**src/rtl/writeback_stage.sv**
```systemverilog
// RV32 writeback stage: selects register-file write data by opcode and aligns,
// extends and writes back load data that arrives from a variable-latency memory.
module writeback_stage #(
  parameter int unsigned DATA_W   = 32,
  parameter int unsigned REG_AW   = 5,
  parameter int unsigned MAX_WAIT = 15
) (
  input  logic              clk,
  input  logic              rst,
  input  logic              in_valid,
  output logic              in_ready,
  input  logic [31:0]       instruction,
  input  logic [DATA_W-1:0] pc_plus_4,
  input  logic [DATA_W-1:0] alu_out,
  input  logic              mem_rvalid,
  input  logic [DATA_W-1:0] mem_rdata,
  output logic              wb_en,
  output logic [REG_AW-1:0] wb_addr,
  output logic [DATA_W-1:0] wb_data,
  output logic              illegal,
  output logic              load_timeout
);

  localparam int unsigned CNT_W = 8;

  localparam logic [6:0] OPC_ZERO   = 7'h00;
  localparam logic [6:0] OPC_LOAD   = 7'h03;
  localparam logic [6:0] OPC_OP_IMM = 7'h13;
  localparam logic [6:0] OPC_AUIPC  = 7'h17;
  localparam logic [6:0] OPC_STORE  = 7'h23;
  localparam logic [6:0] OPC_OP     = 7'h33;
  localparam logic [6:0] OPC_LUI    = 7'h37;
  localparam logic [6:0] OPC_BRANCH = 7'h63;
  localparam logic [6:0] OPC_JALR   = 7'h67;
  localparam logic [6:0] OPC_JAL    = 7'h6F;

  localparam logic [2:0] F3_LB  = 3'b000;
  localparam logic [2:0] F3_LH  = 3'b001;
  localparam logic [2:0] F3_LW  = 3'b010;
  localparam logic [2:0] F3_LBU = 3'b100;
  localparam logic [2:0] F3_LHU = 3'b101;

  typedef enum logic [0:0] {
    IDLE = 1'b0,
    WAIT = 1'b1
  } state_t;

  state_t             state_q, state_d;
  logic [CNT_W-1:0]   wait_cnt_q, wait_cnt_d;
  logic [REG_AW-1:0]  ld_rd_q, ld_rd_d;
  logic [2:0]         ld_f3_q, ld_f3_d;
  logic [1:0]         ld_off_q, ld_off_d;
  logic               wb_en_q, wb_en_d;
  logic [REG_AW-1:0]  wb_addr_q, wb_addr_d;
  logic [DATA_W-1:0]  wb_data_q, wb_data_d;
  logic               illegal_q, illegal_d;
  logic               timeout_q, timeout_d;

  logic [6:0]         opcode_c;
  logic [REG_AW-1:0]  rd_c;
  logic [DATA_W-1:0]  shifted_c;
  logic [DATA_W-1:0]  load_data_c;
  logic               load_bad_c;
  logic               alu_write_c;
  logic [DATA_W-1:0]  alu_data_c;

  assign opcode_c = instruction[6:0];
  assign rd_c     = REG_AW'(instruction[11:7]);
  assign in_ready = (state_q == IDLE) & ~rst;

  // Load alignment and extension, with misaligned / unknown funct3 detection.
  always_comb begin
    shifted_c   = mem_rdata >> {ld_off_q, 3'b000};
    load_data_c = mem_rdata;
    load_bad_c  = 1'b0;
    unique case (ld_f3_q)
      F3_LB:  load_data_c = {{(DATA_W-8){shifted_c[7]}}, shifted_c[7:0]};
      F3_LBU: load_data_c = {{(DATA_W-8){1'b0}}, shifted_c[7:0]};
      F3_LH: begin
        load_data_c = {{(DATA_W-16){shifted_c[15]}}, shifted_c[15:0]};
        load_bad_c  = ld_off_q[0];
      end
      F3_LHU: begin
        load_data_c = {{(DATA_W-16){1'b0}}, shifted_c[15:0]};
        load_bad_c  = ld_off_q[0];
      end
      F3_LW: begin
        load_data_c = mem_rdata;
        load_bad_c  = (ld_off_q != 2'b00);
      end
      default: load_bad_c = 1'b1;
    endcase
  end

  // Non-load writeback data select.
  always_comb begin
    alu_write_c = 1'b0;
    alu_data_c  = alu_out;
    unique case (opcode_c)
      OPC_OP, OPC_OP_IMM, OPC_AUIPC: alu_write_c = 1'b1;
      OPC_LUI: begin
        alu_write_c = 1'b1;
        alu_data_c  = DATA_W'({instruction[31:12], 12'b0});
      end
      OPC_JAL, OPC_JALR: begin
        alu_write_c = 1'b1;
        alu_data_c  = pc_plus_4;
      end
      default: alu_write_c = 1'b0;
    endcase
  end

  // Next-state and registered-output logic.
  always_comb begin
    state_d    = state_q;
    wait_cnt_d = wait_cnt_q;
    ld_rd_d    = ld_rd_q;
    ld_f3_d    = ld_f3_q;
    ld_off_d   = ld_off_q;
    wb_en_d    = 1'b0;
    wb_addr_d  = wb_addr_q;
    wb_data_d  = wb_data_q;
    illegal_d  = 1'b0;
    timeout_d  = timeout_q;

    unique case (state_q)
      IDLE: begin
        if (in_valid) begin
          if (alu_write_c) begin
            wb_en_d   = (rd_c != '0);
            wb_addr_d = rd_c;
            wb_data_d = alu_data_c;
          end else if (opcode_c == OPC_LOAD) begin
            state_d    = WAIT;
            wait_cnt_d = '0;
            ld_rd_d    = rd_c;
            ld_f3_d    = instruction[14:12];
            ld_off_d   = alu_out[1:0];
          end else if (opcode_c != OPC_STORE && opcode_c != OPC_BRANCH &&
                       opcode_c != OPC_ZERO) begin
            illegal_d = 1'b1;
          end
        end
      end
      WAIT: begin
        if (mem_rvalid) begin
          state_d    = IDLE;
          wait_cnt_d = '0;
          if (load_bad_c) begin
            illegal_d = 1'b1;
          end else begin
            wb_en_d   = (ld_rd_q != '0);
            wb_addr_d = ld_rd_q;
            wb_data_d = load_data_c;
          end
        end else if (wait_cnt_q == CNT_W'(MAX_WAIT)) begin
          state_d    = IDLE;
          wait_cnt_d = '0;
          timeout_d  = 1'b1;
        end else begin
          wait_cnt_d = wait_cnt_q + CNT_W'(1);
        end
      end
      default: state_d = IDLE;
    endcase
  end

  always_ff @(posedge clk or posedge rst) begin
    if (rst) begin
      state_q    <= IDLE;
      wait_cnt_q <= '0;
      ld_rd_q    <= '0;
      ld_f3_q    <= '0;
      ld_off_q   <= '0;
      wb_en_q    <= 1'b0;
      wb_addr_q  <= '0;
      wb_data_q  <= '0;
      illegal_q  <= 1'b0;
      timeout_q  <= 1'b0;
    end else begin
      state_q    <= state_d;
      wait_cnt_q <= wait_cnt_d;
      ld_rd_q    <= ld_rd_d;
      ld_f3_q    <= ld_f3_d;
      ld_off_q   <= ld_off_d;
      wb_en_q    <= wb_en_d;
      wb_addr_q  <= wb_addr_d;
      wb_data_q  <= wb_data_d;
      illegal_q  <= illegal_d;
      timeout_q  <= timeout_d;
    end
  end

  assign wb_en        = wb_en_q;
  assign wb_addr      = wb_addr_q;
  assign wb_data      = wb_data_q;
  assign illegal      = illegal_q;
  assign load_timeout = timeout_q;

endmodule
```
**config.mk**
```make
export PLATFORM = asap7
export DESIGN_NAME = writeback_stage
export DESIGN_NICKNAME = d
export VERILOG_FILES = /design/src/rtl/writeback_stage.sv
export SDC_FILE = /design/constraint.sdc
export NUM_CORES = 1
export LEC_CHECK = 0
export BUFFER_PORTS_ARGS = -buffer_cell BUFx2_ASAP7_75t_R
export CAP_MARGIN = 20
export CORE_MARGIN = 2.5
export CORE_UTILIZATION = 40
export CORNER = BC
export CTS_CLUSTER_SIZE = 25
export DETAILED_ROUTE_END_ITERATION = 10
export HOLD_SLACK_MARGIN = 6.0
export PLACE_DENSITY = 0.64
export SYNTH_ARGS = -nofsm -noshare
export SYNTH_HDL_FRONTEND = slang
export SYNTH_SLANG_ARGS = --single-unit
```
**constraint.sdc**
```tcl
# times in ps, capacitances in fF
create_clock -name clk -period 255 [get_ports clk]
set_input_delay 38.25 -clock clk [delete_from_list [all_inputs] [get_ports clk]]
set_output_delay 38.25 -clock clk [all_outputs]
set_load 5 [all_outputs]
```
==> results of run 1 <==
flip-flops by register name, indices dropped and copies added (netlist names):
signal / flops
wait_cnt_q: 8
wb_en: 1
ld_rd_q: 5
state_q: 1
load_timeout: 1
ld_off_q: 2
illegal: 1
ld_f3_q: 3
wb_addr: 5
wb_data: 32
worst min path at each step:
| stage | start | end | slack, ps | cells after the start |
|---|---|---|---|---|
| 2_1_floorplan | wb_addr[0] | wb_addr[0] | 37 | 1 |
| 3_3_place_gp | wb_addr[4] | wb_addr[4] | 38 | 1 |
| 3_5_place_dp | wb_addr[1] | wb_addr[1] | 38 | 1 |
| 4_1_cts | mem_rdata[7] | wb_data[7] | 10 | 3 |
| 5_1_grt | mem_rdata[7] | wb_data[7] | 9 | 3 |
| 6_report | mem_rdata[7] | wb_data[7] | 11 | 3 |
critical path: stages (launching register included):
cell and delay (ps):
DFFASRHQNx1 64, BUFx3 40, AND2x2 26, BUFx2 20
area by class of cell:
| cell class | instances | area (um^2) | area share, % |
|---|---|---|---|
| clock inverter | 6 | 0.773 | 0.899 |
| multi-input combinational | 321 | 38.5 | 44.9 |
| inverter | 65 | 2.86 | 3.33 |
| sequential | 59 | 22.4 | 26.0 |
| tie | 59 | 2.58 | 3.00 |
| clock buffer | 10 | 1.15 | 1.34 |
| tap | 94 | 2.74 | 3.19 |
| timing repair buffer | 199 | 14.9 | 17.4 |
cells by family (layout without fill, tap and decap cells):
group                  count (synthesis)  after routing  synth area share, %
AND/OR/NAND/NOR                      128            128                 17.1
AO/OA/AOI/OAI                        193            193                 39.9
other                                  1             59               0.0647
flip-flops                            59             59                 33.1
buffers and inverters                107            280                 9.80
power groups by stage:
stage | sequential, mW | clock [mW] | combinational, mW
after floorplan | 0.401 | 0 | 0.350
after detailed placement | 0.406 | 0 | 0.499
final | 0.397 | 0.285 | 0.500
after global routing | 0.401 | 0.301 | 0.522
after global placement | 0.405 | 0 | 0.496
after CTS | 0.398 | 0.288 | 0.504
timing repair:
| item | 4_1_cts | 5_1_grt |
|---|---|---|
| endpoints found under the setup margin | 0 | 0 |
| hold endpoints to repair | 11 | 0 |
| hold buffers | 11 | 0 |
| gates resized for setup | 0 | 0 |
metrics by stage:
stage	total power, mW	setup slack (ps)
2_1_floorplan	0.751	7.54
3_3_place_gp	0.901	33.0
3_5_place_dp	0.905	28.5
4_1_cts	1.19	9.54
5_1_grt	1.22	2.33
6_report	1.18	8.98
routing by layer:
| layer | routed length [um] | vias to the layer above | track usage, % | part of all wire [%] |
|---|---|---|---|---|
| M7 | 0 | - | 0 | 0 |
| M6 | 0 | 0 | 0 | 0 |
| M5 | 233 | 2 | 5.25 | 11 |
| M4 | 299 | 149 | 4.87 | 14 |
| M3 | 928 | 436 | 14.0 | 42 |
| M2 | 739 | 3260 | 15.6 | 34 |
| M1 | - | 2209 | - | - |
placed cells by master, fill, tap and decap left out, types with 3 or more instances in the layout:
| master | count |
|---|---|
| AND2x2 | 27 |
| AND3x1 | 37 |
| AND4x1 | 4 |
| AND5x1 | 3 |
| AO21x1 | 47 |
| AO221x1 | 53 |
| AO222x2 | 6 |
| AO31x2 | 30 |
| AO32x1 | 3 |
| BUFx2 | 183 |
| BUFx3 | 13 |
| BUFx4 | 9 |
| BUFx6f | 3 |
| DFFASRHQNx1 | 59 |
| INVx1 | 64 |
| INVx5 | 3 |
| NAND2x1 | 20 |
| NOR2x1 | 5 |
| OA21x2 | 25 |
| OA22x2 | 7 |
| OAI21x1 | 9 |
| OAI22x1 | 4 |
| OR2x2 | 11 |
| OR3x1 | 12 |
| OR4x1 | 3 |
| OR5x1 | 4 |
| TIEHIx1 | 59 |
==> flow_metrics.env, run 1 <==
export IMPL_rsz0062_at_grt="false"
export IMPL_dp_hpwl_um=1750
export IMPL_port_buffers=172
export IMPL_drtIter0Drc=231
export IMPL_htreeDepth=3
export IMPL_vias=6056
export IMPL_placed_cells=786
export IMPL_p_leak_nw=43.5
export IMPL_power_share_clock_pct=24.1
export IMPL_tightest_slew_ps=157
export IMPL_p_comb_share_pct=42.3
export IMPL_ys_ff_latch=59
export IMPL_setup_tns_final_ps=0
export IMPL_yosysMostFrequentCell="INVx1"
export IMPL_grt_pass1_vias=5657
export IMPL_criticalPathCategory="reg2out"
export IMPL_drv_cap=0
export IMPL_fp_dieArea_um2=324
export IMPL_die_w_um=18.0
export IMPL_crit_required_ps=217
export IMPL_coreArea_um2=164
export IMPL_track_usage_pct=7.99
export IMPL_die_y_um=18.0
export IMPL_yosys_warnings=1
export IMPL_crit_arrival_ps=208
export IMPL_grt_overflow=0
export IMPL_cts_made_buffers=9
export IMPL_area_growth_pct=27.2
export IMPL_hold_path_class="in2reg"
export IMPL_start_kind="flop"
export IMPL_cp_end_kind="primary output"
export IMPL_rr_endpoint="wb_addr[2]"
export IMPL_r2r_setup_slack_ps=18
export IMPL_clock_latency_ps=48
export IMPL_slew_viol_final=0
export IMPL_ys_async_sr_fraction_pct=100
export IMPL_numClockSinks=59
export IMPL_drc=0
export IMPL_cts_max_path_buffers=2
export IMPL_holdWs_ps=10.7
export IMPL_start_util_pct=41.3
export IMPL_final_nets=846
export IMPL_p_sw_mw=0.463
export IMPL_r2r_start="ld_off_q[0]"
export IMPL_intPower_mw=0.720
export IMPL_instances_no_fill=813
export IMPL_rows=47
export IMPL_hold_viol=0
export IMPL_maxSlewHeadroom_pct=51.1
export IMPL_netlist_area_um2=67.6
export IMPL_via_per_inst=7.45
export IMPL_wl_per_cell_um=2.71
export IMPL_powerDensity_mw_per_mm2=13800
export IMPL_skew_ps=3.14
export IMPL_synthFlopType="DFFASRHQNx1"
export IMPL_synth_avg_cell_area_um2=0.138
export IMPL_synth_area_leader_cell="DFFASRHQNx1"
export IMPL_root_buffer="BUFx4"
export IMPL_synthTopCellsByCount="INVx1 (65), DFFASRHQNx1 (59), AO221x1 (53), AO21x1 (47), AND3x1 (37)"
export IMPL_ir_worst_vdd_v=0.00335
export IMPL_synthCells=488
export IMPL_setup_violations_final=0
export IMPL_routed_wl_um=2200
export IMPL_grt_max_degree=60
export IMPL_path_max_fanout=31
export IMPL_r2r_cells=6
export IMPL_cts_setup_buffers=0
export IMPL_dpl_cell_area_um2=83.2
export IMPL_period_share_pct=96.5
export IMPL_crit_path_end="in_ready"
export IMPL_synth_area_leaders="DFFASRHQNx1 (33%), AO221x1 (11%), AO31x2 (10%)"
export IMPL_ys_types=34
export IMPL_cts_tree="built"
export IMPL_fin_util_pct=52.5
export IMPL_max_freq_ghz=4.06
export IMPL_drive_gt1_share_pct=45.6
export IMPL_diodes=0
export IMPL_seq_area_frac_synth_pct=33.1
export IMPL_ios=173
export IMPL_gp_congestion=0.579
export IMPL_status="finished clean"
export IMPL_ant_nets=0
export IMPL_path_clk_slew_ps=18
export IMPL_p_sw_share_pct=39.1
export IMPL_finalCriticalPeriod_ps=246
export IMPL_grt_pass1_wl_um=3200
export IMPL_p_seq_share_pct=33.6
export IMPL_yosys_area_top_type_share_pct=33.1
export IMPL_fin_area_um2=85.9
export IMPL_firstDrtPassIters=4
export IMPL_fillers=897
export IMPL_startpoint="state_q"
Power figures use the tool's default switching activity.
==> inputs of run 2 (changes only) <==
Clock period 255 ps to 300 ps, I/O delays scaled along.
==> run 2 against run 1 <==
Against the previous run: final area fell by 1.4%; total power down 15%; sequential power decreased by 14%; first-iteration DRC count up 31%; final cell count shrank 1.7%; wire length is 1.7% higher; utilization fell by 0.73 points; critical path type is now reg2reg; largest cell class unchanged.
==> flow_metrics.env, run 2 (same netlist as run 1, synthesis figures left out) <==
export IMPL_fp_dieArea_um2=324
export IMPL_grt_overflow=0
export IMPL_grt_pass1_wl_um=3250
export IMPL_p_leak_nw=42.9
export IMPL_intPower_mw=0.626
export IMPL_crit_required_ps=333
export IMPL_start_util_pct=41.3
export IMPL_drive_gt1_share_pct=44.5
export IMPL_drtIter0Drc=302
export IMPL_area_growth_pct=25.4
export IMPL_diodes=0
export IMPL_r2r_cells=6
export IMPL_ant_nets=0
export IMPL_start_kind="flop"
export IMPL_cp_end_kind="flop"
export IMPL_power_share_clock_pct=24.4
export IMPL_fillers=874
export IMPL_p_sw_mw=0.380
export IMPL_powerDensity_mw_per_mm2=11900
export IMPL_period_share_pct=83.4
export IMPL_fin_util_pct=51.7
export IMPL_dp_hpwl_um=1770
export IMPL_p_comb_share_pct=41.7
export IMPL_gp_congestion=0.594
export IMPL_htreeDepth=3
export IMPL_most_common_layout_cells="BUFx2 (173), INVx1 (64), DFFASRHQNx1 (59), TIEHIx1 (59), AO221x1 (53)"
export IMPL_hold_path_class="in2reg"
export IMPL_p_seq_share_pct=33.8
export IMPL_drc=0
export IMPL_routedLengthm2_um=712
export IMPL_ir_worst_vdd_v=0.00319
export IMPL_hold_viol=0
export IMPL_max_freq_ghz=4.00
export IMPL_routed_wl_m4_um=345
export IMPL_setup_violations_final=0
export IMPL_cts_resized=0
export IMPL_track_usage_pct=8.08
export IMPL_hold_buffers=0
export IMPL_via_per_inst=7.73
export IMPL_cts_max_path_buffers=2
export IMPL_cts_tree="built"
export IMPL_wl_m3_um=948
export IMPL_ios=173
export IMPL_criticalPathCategory="reg2reg"
export IMPL_status="finished clean"
export IMPL_finalCriticalPeriod_ps=250
export IMPL_maxSlewHeadroom_pct=51.6
export IMPL_drv_cap=0
export IMPL_die_w_um=18.0
export IMPL_largest_register_ffs=32
export IMPL_p_sw_share_pct=37.8
export IMPL_die_y_um=18.0
export IMPL_routed_wl_um=2240
export IMPL_crit_arrival_ps=283
export IMPL_path_clk_slew_ps=17
export IMPL_grt_max_degree=60
export IMPL_skew_ps=3.06
export IMPL_port_buffers=172
export IMPL_clock_latency_ps=47
export IMPL_final_nets=833
export IMPL_grt_pass1_vias=5601
export IMPL_firstDrtPassIters=5
export IMPL_rows=47
export IMPL_path_max_fanout=38
export IMPL_tightest_slew_ps=155
export IMPL_hold_depth=2
export IMPL_cts_made_buffers=9
export IMPL_rsz0062_at_grt="false"
export IMPL_cts_setup_buffers=0
export IMPL_vias=6173
export IMPL_wl_per_cell_um=2.80
export IMPL_coreArea_um2=164
export IMPL_root_buffer="BUFx4"
export IMPL_slew_viol_final=0
export IMPL_numClockSinks=59
export IMPL_final_common_cell="BUFx2"
export IMPL_setup_tns_final_ps=0
export IMPL_holdWs_ps=12.3
run 2: cell count changes in the layout (fill, tap and decap cells not counted), sizes merged:
cell and change:
INV -2, CKINVDC -1, BUF -11
run 2: critical path, stage by stage, from the launching register on:
cell         delay (ps)
DFFASRHQNx1          67
AND4x1               27
NOR2x1               12
OR3x2                29
BUFx3                28
AO221x1              40
OAI21x1               7
run 2: final timing paths:
| check | start | to | slack [ps] |
|---|---|---|---|
| max | ld_f3_q[0] | wb_addr[3] | 50 |
| min | instruction[12] | ld_f3_q[0] | 12 |
| max reg2reg | ld_f3_q[0] | wb_addr[3] | 50 |
| min reg2reg | wb_addr[1] | wb_addr[1] | 39 |
| max in group asynchronous | rst | wb_data[26] | 224 |
| min in group asynchronous | rst | wb_addr[0] | 35 |
run 2: routing by layer:
layer / up-vias / track usage, %
M1: 2182 / -
M2: 3254 / 16.3
M3: 554 / 14.2
M4: 169 / 4.60
M5: 10 / 4.95
M6: 4 / 0
M7: - / 0
run 2: through the flow:
stage	cell area (um^2)	worst slack [ps]	power [mW]	cells
2_1_floorplan	70.1	39.0	0.639	546
3_3_place_gp	83.0	67.2	0.764	784
3_5_place_dp	83.0	62.7	0.768	784
4_1_cts	84.7	58.3	1.01	799
5_1_grt	84.7	47.4	1.04	799
6_report	84.7	49.7	1.01	799
run 2: final cells by class:
cell class,instances,area [um^2],share of cell area [%]
Timing Repair Buffer,186,13.9,16.4
Tie cell,59,2.58,3.05
Inverter,65,2.86,3.37
Multi-Input combinational cell,321,38.5,45.5
Clock inverter,3,0.248,0.292
Tap cell,94,2.74,3.23
Sequential cell,59,22.4,26.4
Clock buffer,12,1.46,1.72
run 2: power by group through the flow:
stage	clock network (mW)	logic [mW]	registers, mW
3_3_place_gp	0	0.419	0.346
5_1_grt	0.257	0.438	0.343
6_report	0.246	0.420	0.341
2_1_floorplan	0	0.298	0.341
3_5_place_dp	0	0.422	0.346
4_1_cts	0.247	0.423	0.340
==> inputs of run 3 (changes only) <==
Settings changed: ABC_AREA set to 1, PLACE_DENSITY 0.64 to 0.63.
Clock period 300 ps to 250 ps, I/O delays scaled along.
==> run 3 against run 2 <==
Against the previous run: register-to-register slack worse by 22 ps; first-iteration DRC count down 56%; critical path depth up 1; clock skew fell by 0.25 ps; sequential cell count unchanged; worst hold slack got worse by 4.2 ps; global-route usage shrank 0.17 points; count of clock-buffer cells in the layout grew 4; utilization fell by 0.35 points.
==> flow_metrics.env, run 3 <==
export IMPL_vias=6588
export IMPL_netlist_area_um2=79.8
export IMPL_yosys_warnings=1
export IMPL_fp_dieArea_um2=366
export IMPL_root_buffer="BUFx4"
export IMPL_routed_wl_um=2400
export IMPL_ios=173
export IMPL_path_max_fanout=11
export IMPL_wl_m3_um=1070
export IMPL_finalCriticalPeriod_ps=222
export IMPL_ys_types=37
export IMPL_ant_nets=0
export IMPL_firstDrtPassIters=4
export IMPL_gp_congestion=0.573
export IMPL_drive_gt1_share_pct=30.9
export IMPL_final_nets=1035
export IMPL_die_w_um=19.1
export IMPL_cts_made_buffers=9
export IMPL_synth_area_leader_cell="DFFASRHQNx1"
export IMPL_routedLengthm2_um=832
export IMPL_yosys_area_share_adder_pct=0
export IMPL_grt_overflow=0
export IMPL_yosys_area_top_type_share_pct=28.0
export IMPL_powerDensity_mw_per_mm2=13900
export IMPL_drc=0
export IMPL_grt_max_degree=51
export IMPL_grt_pass1_wl_um=3570
export IMPL_period_share_pct=88.9
export IMPL_cts_resized=0
export IMPL_largest_register_ffs=32
export IMPL_coreArea_um2=193
export IMPL_ys_async_sr_fraction_pct=100
export IMPL_setup_violations_final=0
export IMPL_drtIter0Drc=132
export IMPL_port_buffers=172
export IMPL_p_leak_nw=54.2
export IMPL_fin_util_pct=51.4
export IMPL_htreeDepth=3
export IMPL_cts_tree="built"
export IMPL_numClockSinks=59
export IMPL_yosysMostFrequentCell="OAI21x1"
export IMPL_track_usage_pct=7.91
export IMPL_maxSlewHeadroom_pct=68.3
export IMPL_synth_comb_area_leader="compound AO/OA/AOI/OAI gates"
export IMPL_diodes=0
export IMPL_criticalPathCategory="reg2reg"
export IMPL_synth_avg_cell_area_um2=0.121
export IMPL_final_common_cell="BUFx2"
export IMPL_area_growth_pct=24.4
export IMPL_hold_viol=0
export IMPL_drv_cap=0
export IMPL_max_freq_ghz=4.50
export IMPL_cts_setup_buffers=0
export IMPL_wl_per_cell_um=2.37
export IMPL_setup_tns_final_ps=0
export IMPL_hold_buffers=16
export IMPL_top_layer="M5"
export IMPL_synth_simple_gate_area_share_pct=26.9
export IMPL_slew_viol_final=0
export IMPL_clock_latency_ps=47
export IMPL_synth_area_leaders="DFFASRHQNx1 (28%), OAI21x1 (18%), NAND2x1 (10%)"
export IMPL_synthFlopType="DFFASRHQNx1"
export IMPL_synth_compound_area_share_pct=33.0
export IMPL_cts_max_path_buffers=2
export IMPL_rsz0062_at_grt="false"
export IMPL_seq_area_frac_synth_pct=28.0
export IMPL_most_common_layout_cells="BUFx2 (191), OAI21x1 (123), INVx1 (101)"
export IMPL_path_clk_slew_ps=15
export IMPL_rows=51
export IMPL_skew_ps=2.81
export IMPL_fillers=1152
export IMPL_synthTopCellsByCount="OAI21x1 (123), INVx1 (102), NAND2x1 (94), NOR2x1 (62), DFFASRHQNx1 (59)"
export IMPL_tightest_slew_ps=101
export IMPL_via_per_inst=6.52
export IMPL_routed_wl_m4_um=327
export IMPL_grt_pass1_vias=6106
export IMPL_start_util_pct=41.3
export IMPL_ir_worst_vdd_v=0.00392
export IMPL_hold_path_class="in2reg"
export IMPL_crit_required_ps=282
export IMPL_synth_xor_area_share_pct=0.603
export IMPL_status="finished clean"
export IMPL_crit_arrival_ps=254
export IMPL_die_y_um=19.1
export IMPL_ys_ff_latch=59
export IMPL_start_kind="flop"
export IMPL_cp_end_kind="flop"
export IMPL_synthCells=661
export IMPL_dp_hpwl_um=2010
run 3: changes by cell type after synthesis, sizes merged, moves of 10 or more:
cell and delta:
OAI21 +114, NAND2 +75, NOR2 +62, AO221 -53
INV +43, AOI21 +40, AO31 -30, AO21 -21
AND3 -20, NOR3 +17, AND2 -15, OR3 -11
OR2 -10
run 3: cell type report:
type                            instances  area, um^2  area share [%]
Tap cell                              102        2.97            2.99
Clock buffer                           16        2.00            2.01
Inverter                              108        4.88            4.92
Tie cell                               59        2.58            2.60
Timing Repair Buffer                  213        16.2            16.3
Multi-Input combinational cell        453        48.3            48.6
Sequential cell                        59        22.4            22.5
run 3: kinds of logic (layout without fill, tap and decap cells):
family          Yosys count  count (layout)
flops                    59              59
simple gates            220             220
compound gates          230             230
xor+xnor                  3               3
buf+inv                 148             337
other cells               1              59
run 3: layer usage:
| metal | GRT usage (%) | vias up |
|---|---|---|
| M2 | 16.0 | 3516 |
| M6 | 0 | 0 |
| M7 | 0 | - |
| M5 | 3.26 | 0 |
| M4 | 4.77 | 95 |
| M1 | - | 2559 |
| M3 | 14.9 | 418 |
run 3: path summary, 6_finish.rpt:
| path | cells past startpoint | end | slack (ps) | startpoint |
|---|---|---|---|---|
| max | 7 | wb_data[8] | 28 | ld_off_q[1] |
| min | 3 | wb_data[13] | 8 | alu_out[13] |
| max reg2reg | 7 | wb_data[8] | 28 | ld_off_q[1] |
| min reg2reg | 1 | load_timeout | 38 | load_timeout |
| max in group asynchronous | 5 | wb_data[20] | 170 | rst |
| min in group asynchronous | 4 | wb_addr[3] | 19 | rst |
run 3: report_power, final:
part | leakage, nW | internal [mW] | switching [mW]
Clock | 1.61 | 0.194 | 0.131
Sequential | 6.71 | 0.396 | 0.0372
Combinational | 45.8 | 0.225 | 0.397
Total | 54.2 | 0.814 | 0.565
run 3: stage by stage:
step / std cells / setup WS [ps] / total power, mW / area, um^2 / hold WS [ps]
floorplan: 719 / 57.0 / 0.896 / 82.4 / 35.8
global placement: 977 / 25.9 / 1.06 / 96.1 / 37.3
detailed placement: 977 / 25.2 / 1.06 / 96.1 / 37.6
CTS: 1009 / 30.0 / 1.39 / 99.3 / 6.11
global route: 1010 / 21.9 / 1.43 / 99.3 / 6.17
finish: 1010 / 27.7 / 1.38 / 99.3 / 8.02
run 3: critical path: stages (launching register included):
cell,delay [ps]
DFFASRHQNx1,65
INVx5,17
NOR2x1,44
BUFx3,28
AOI22x1,10
AO21x1,17
AND2x2,15
OAI21x1,8
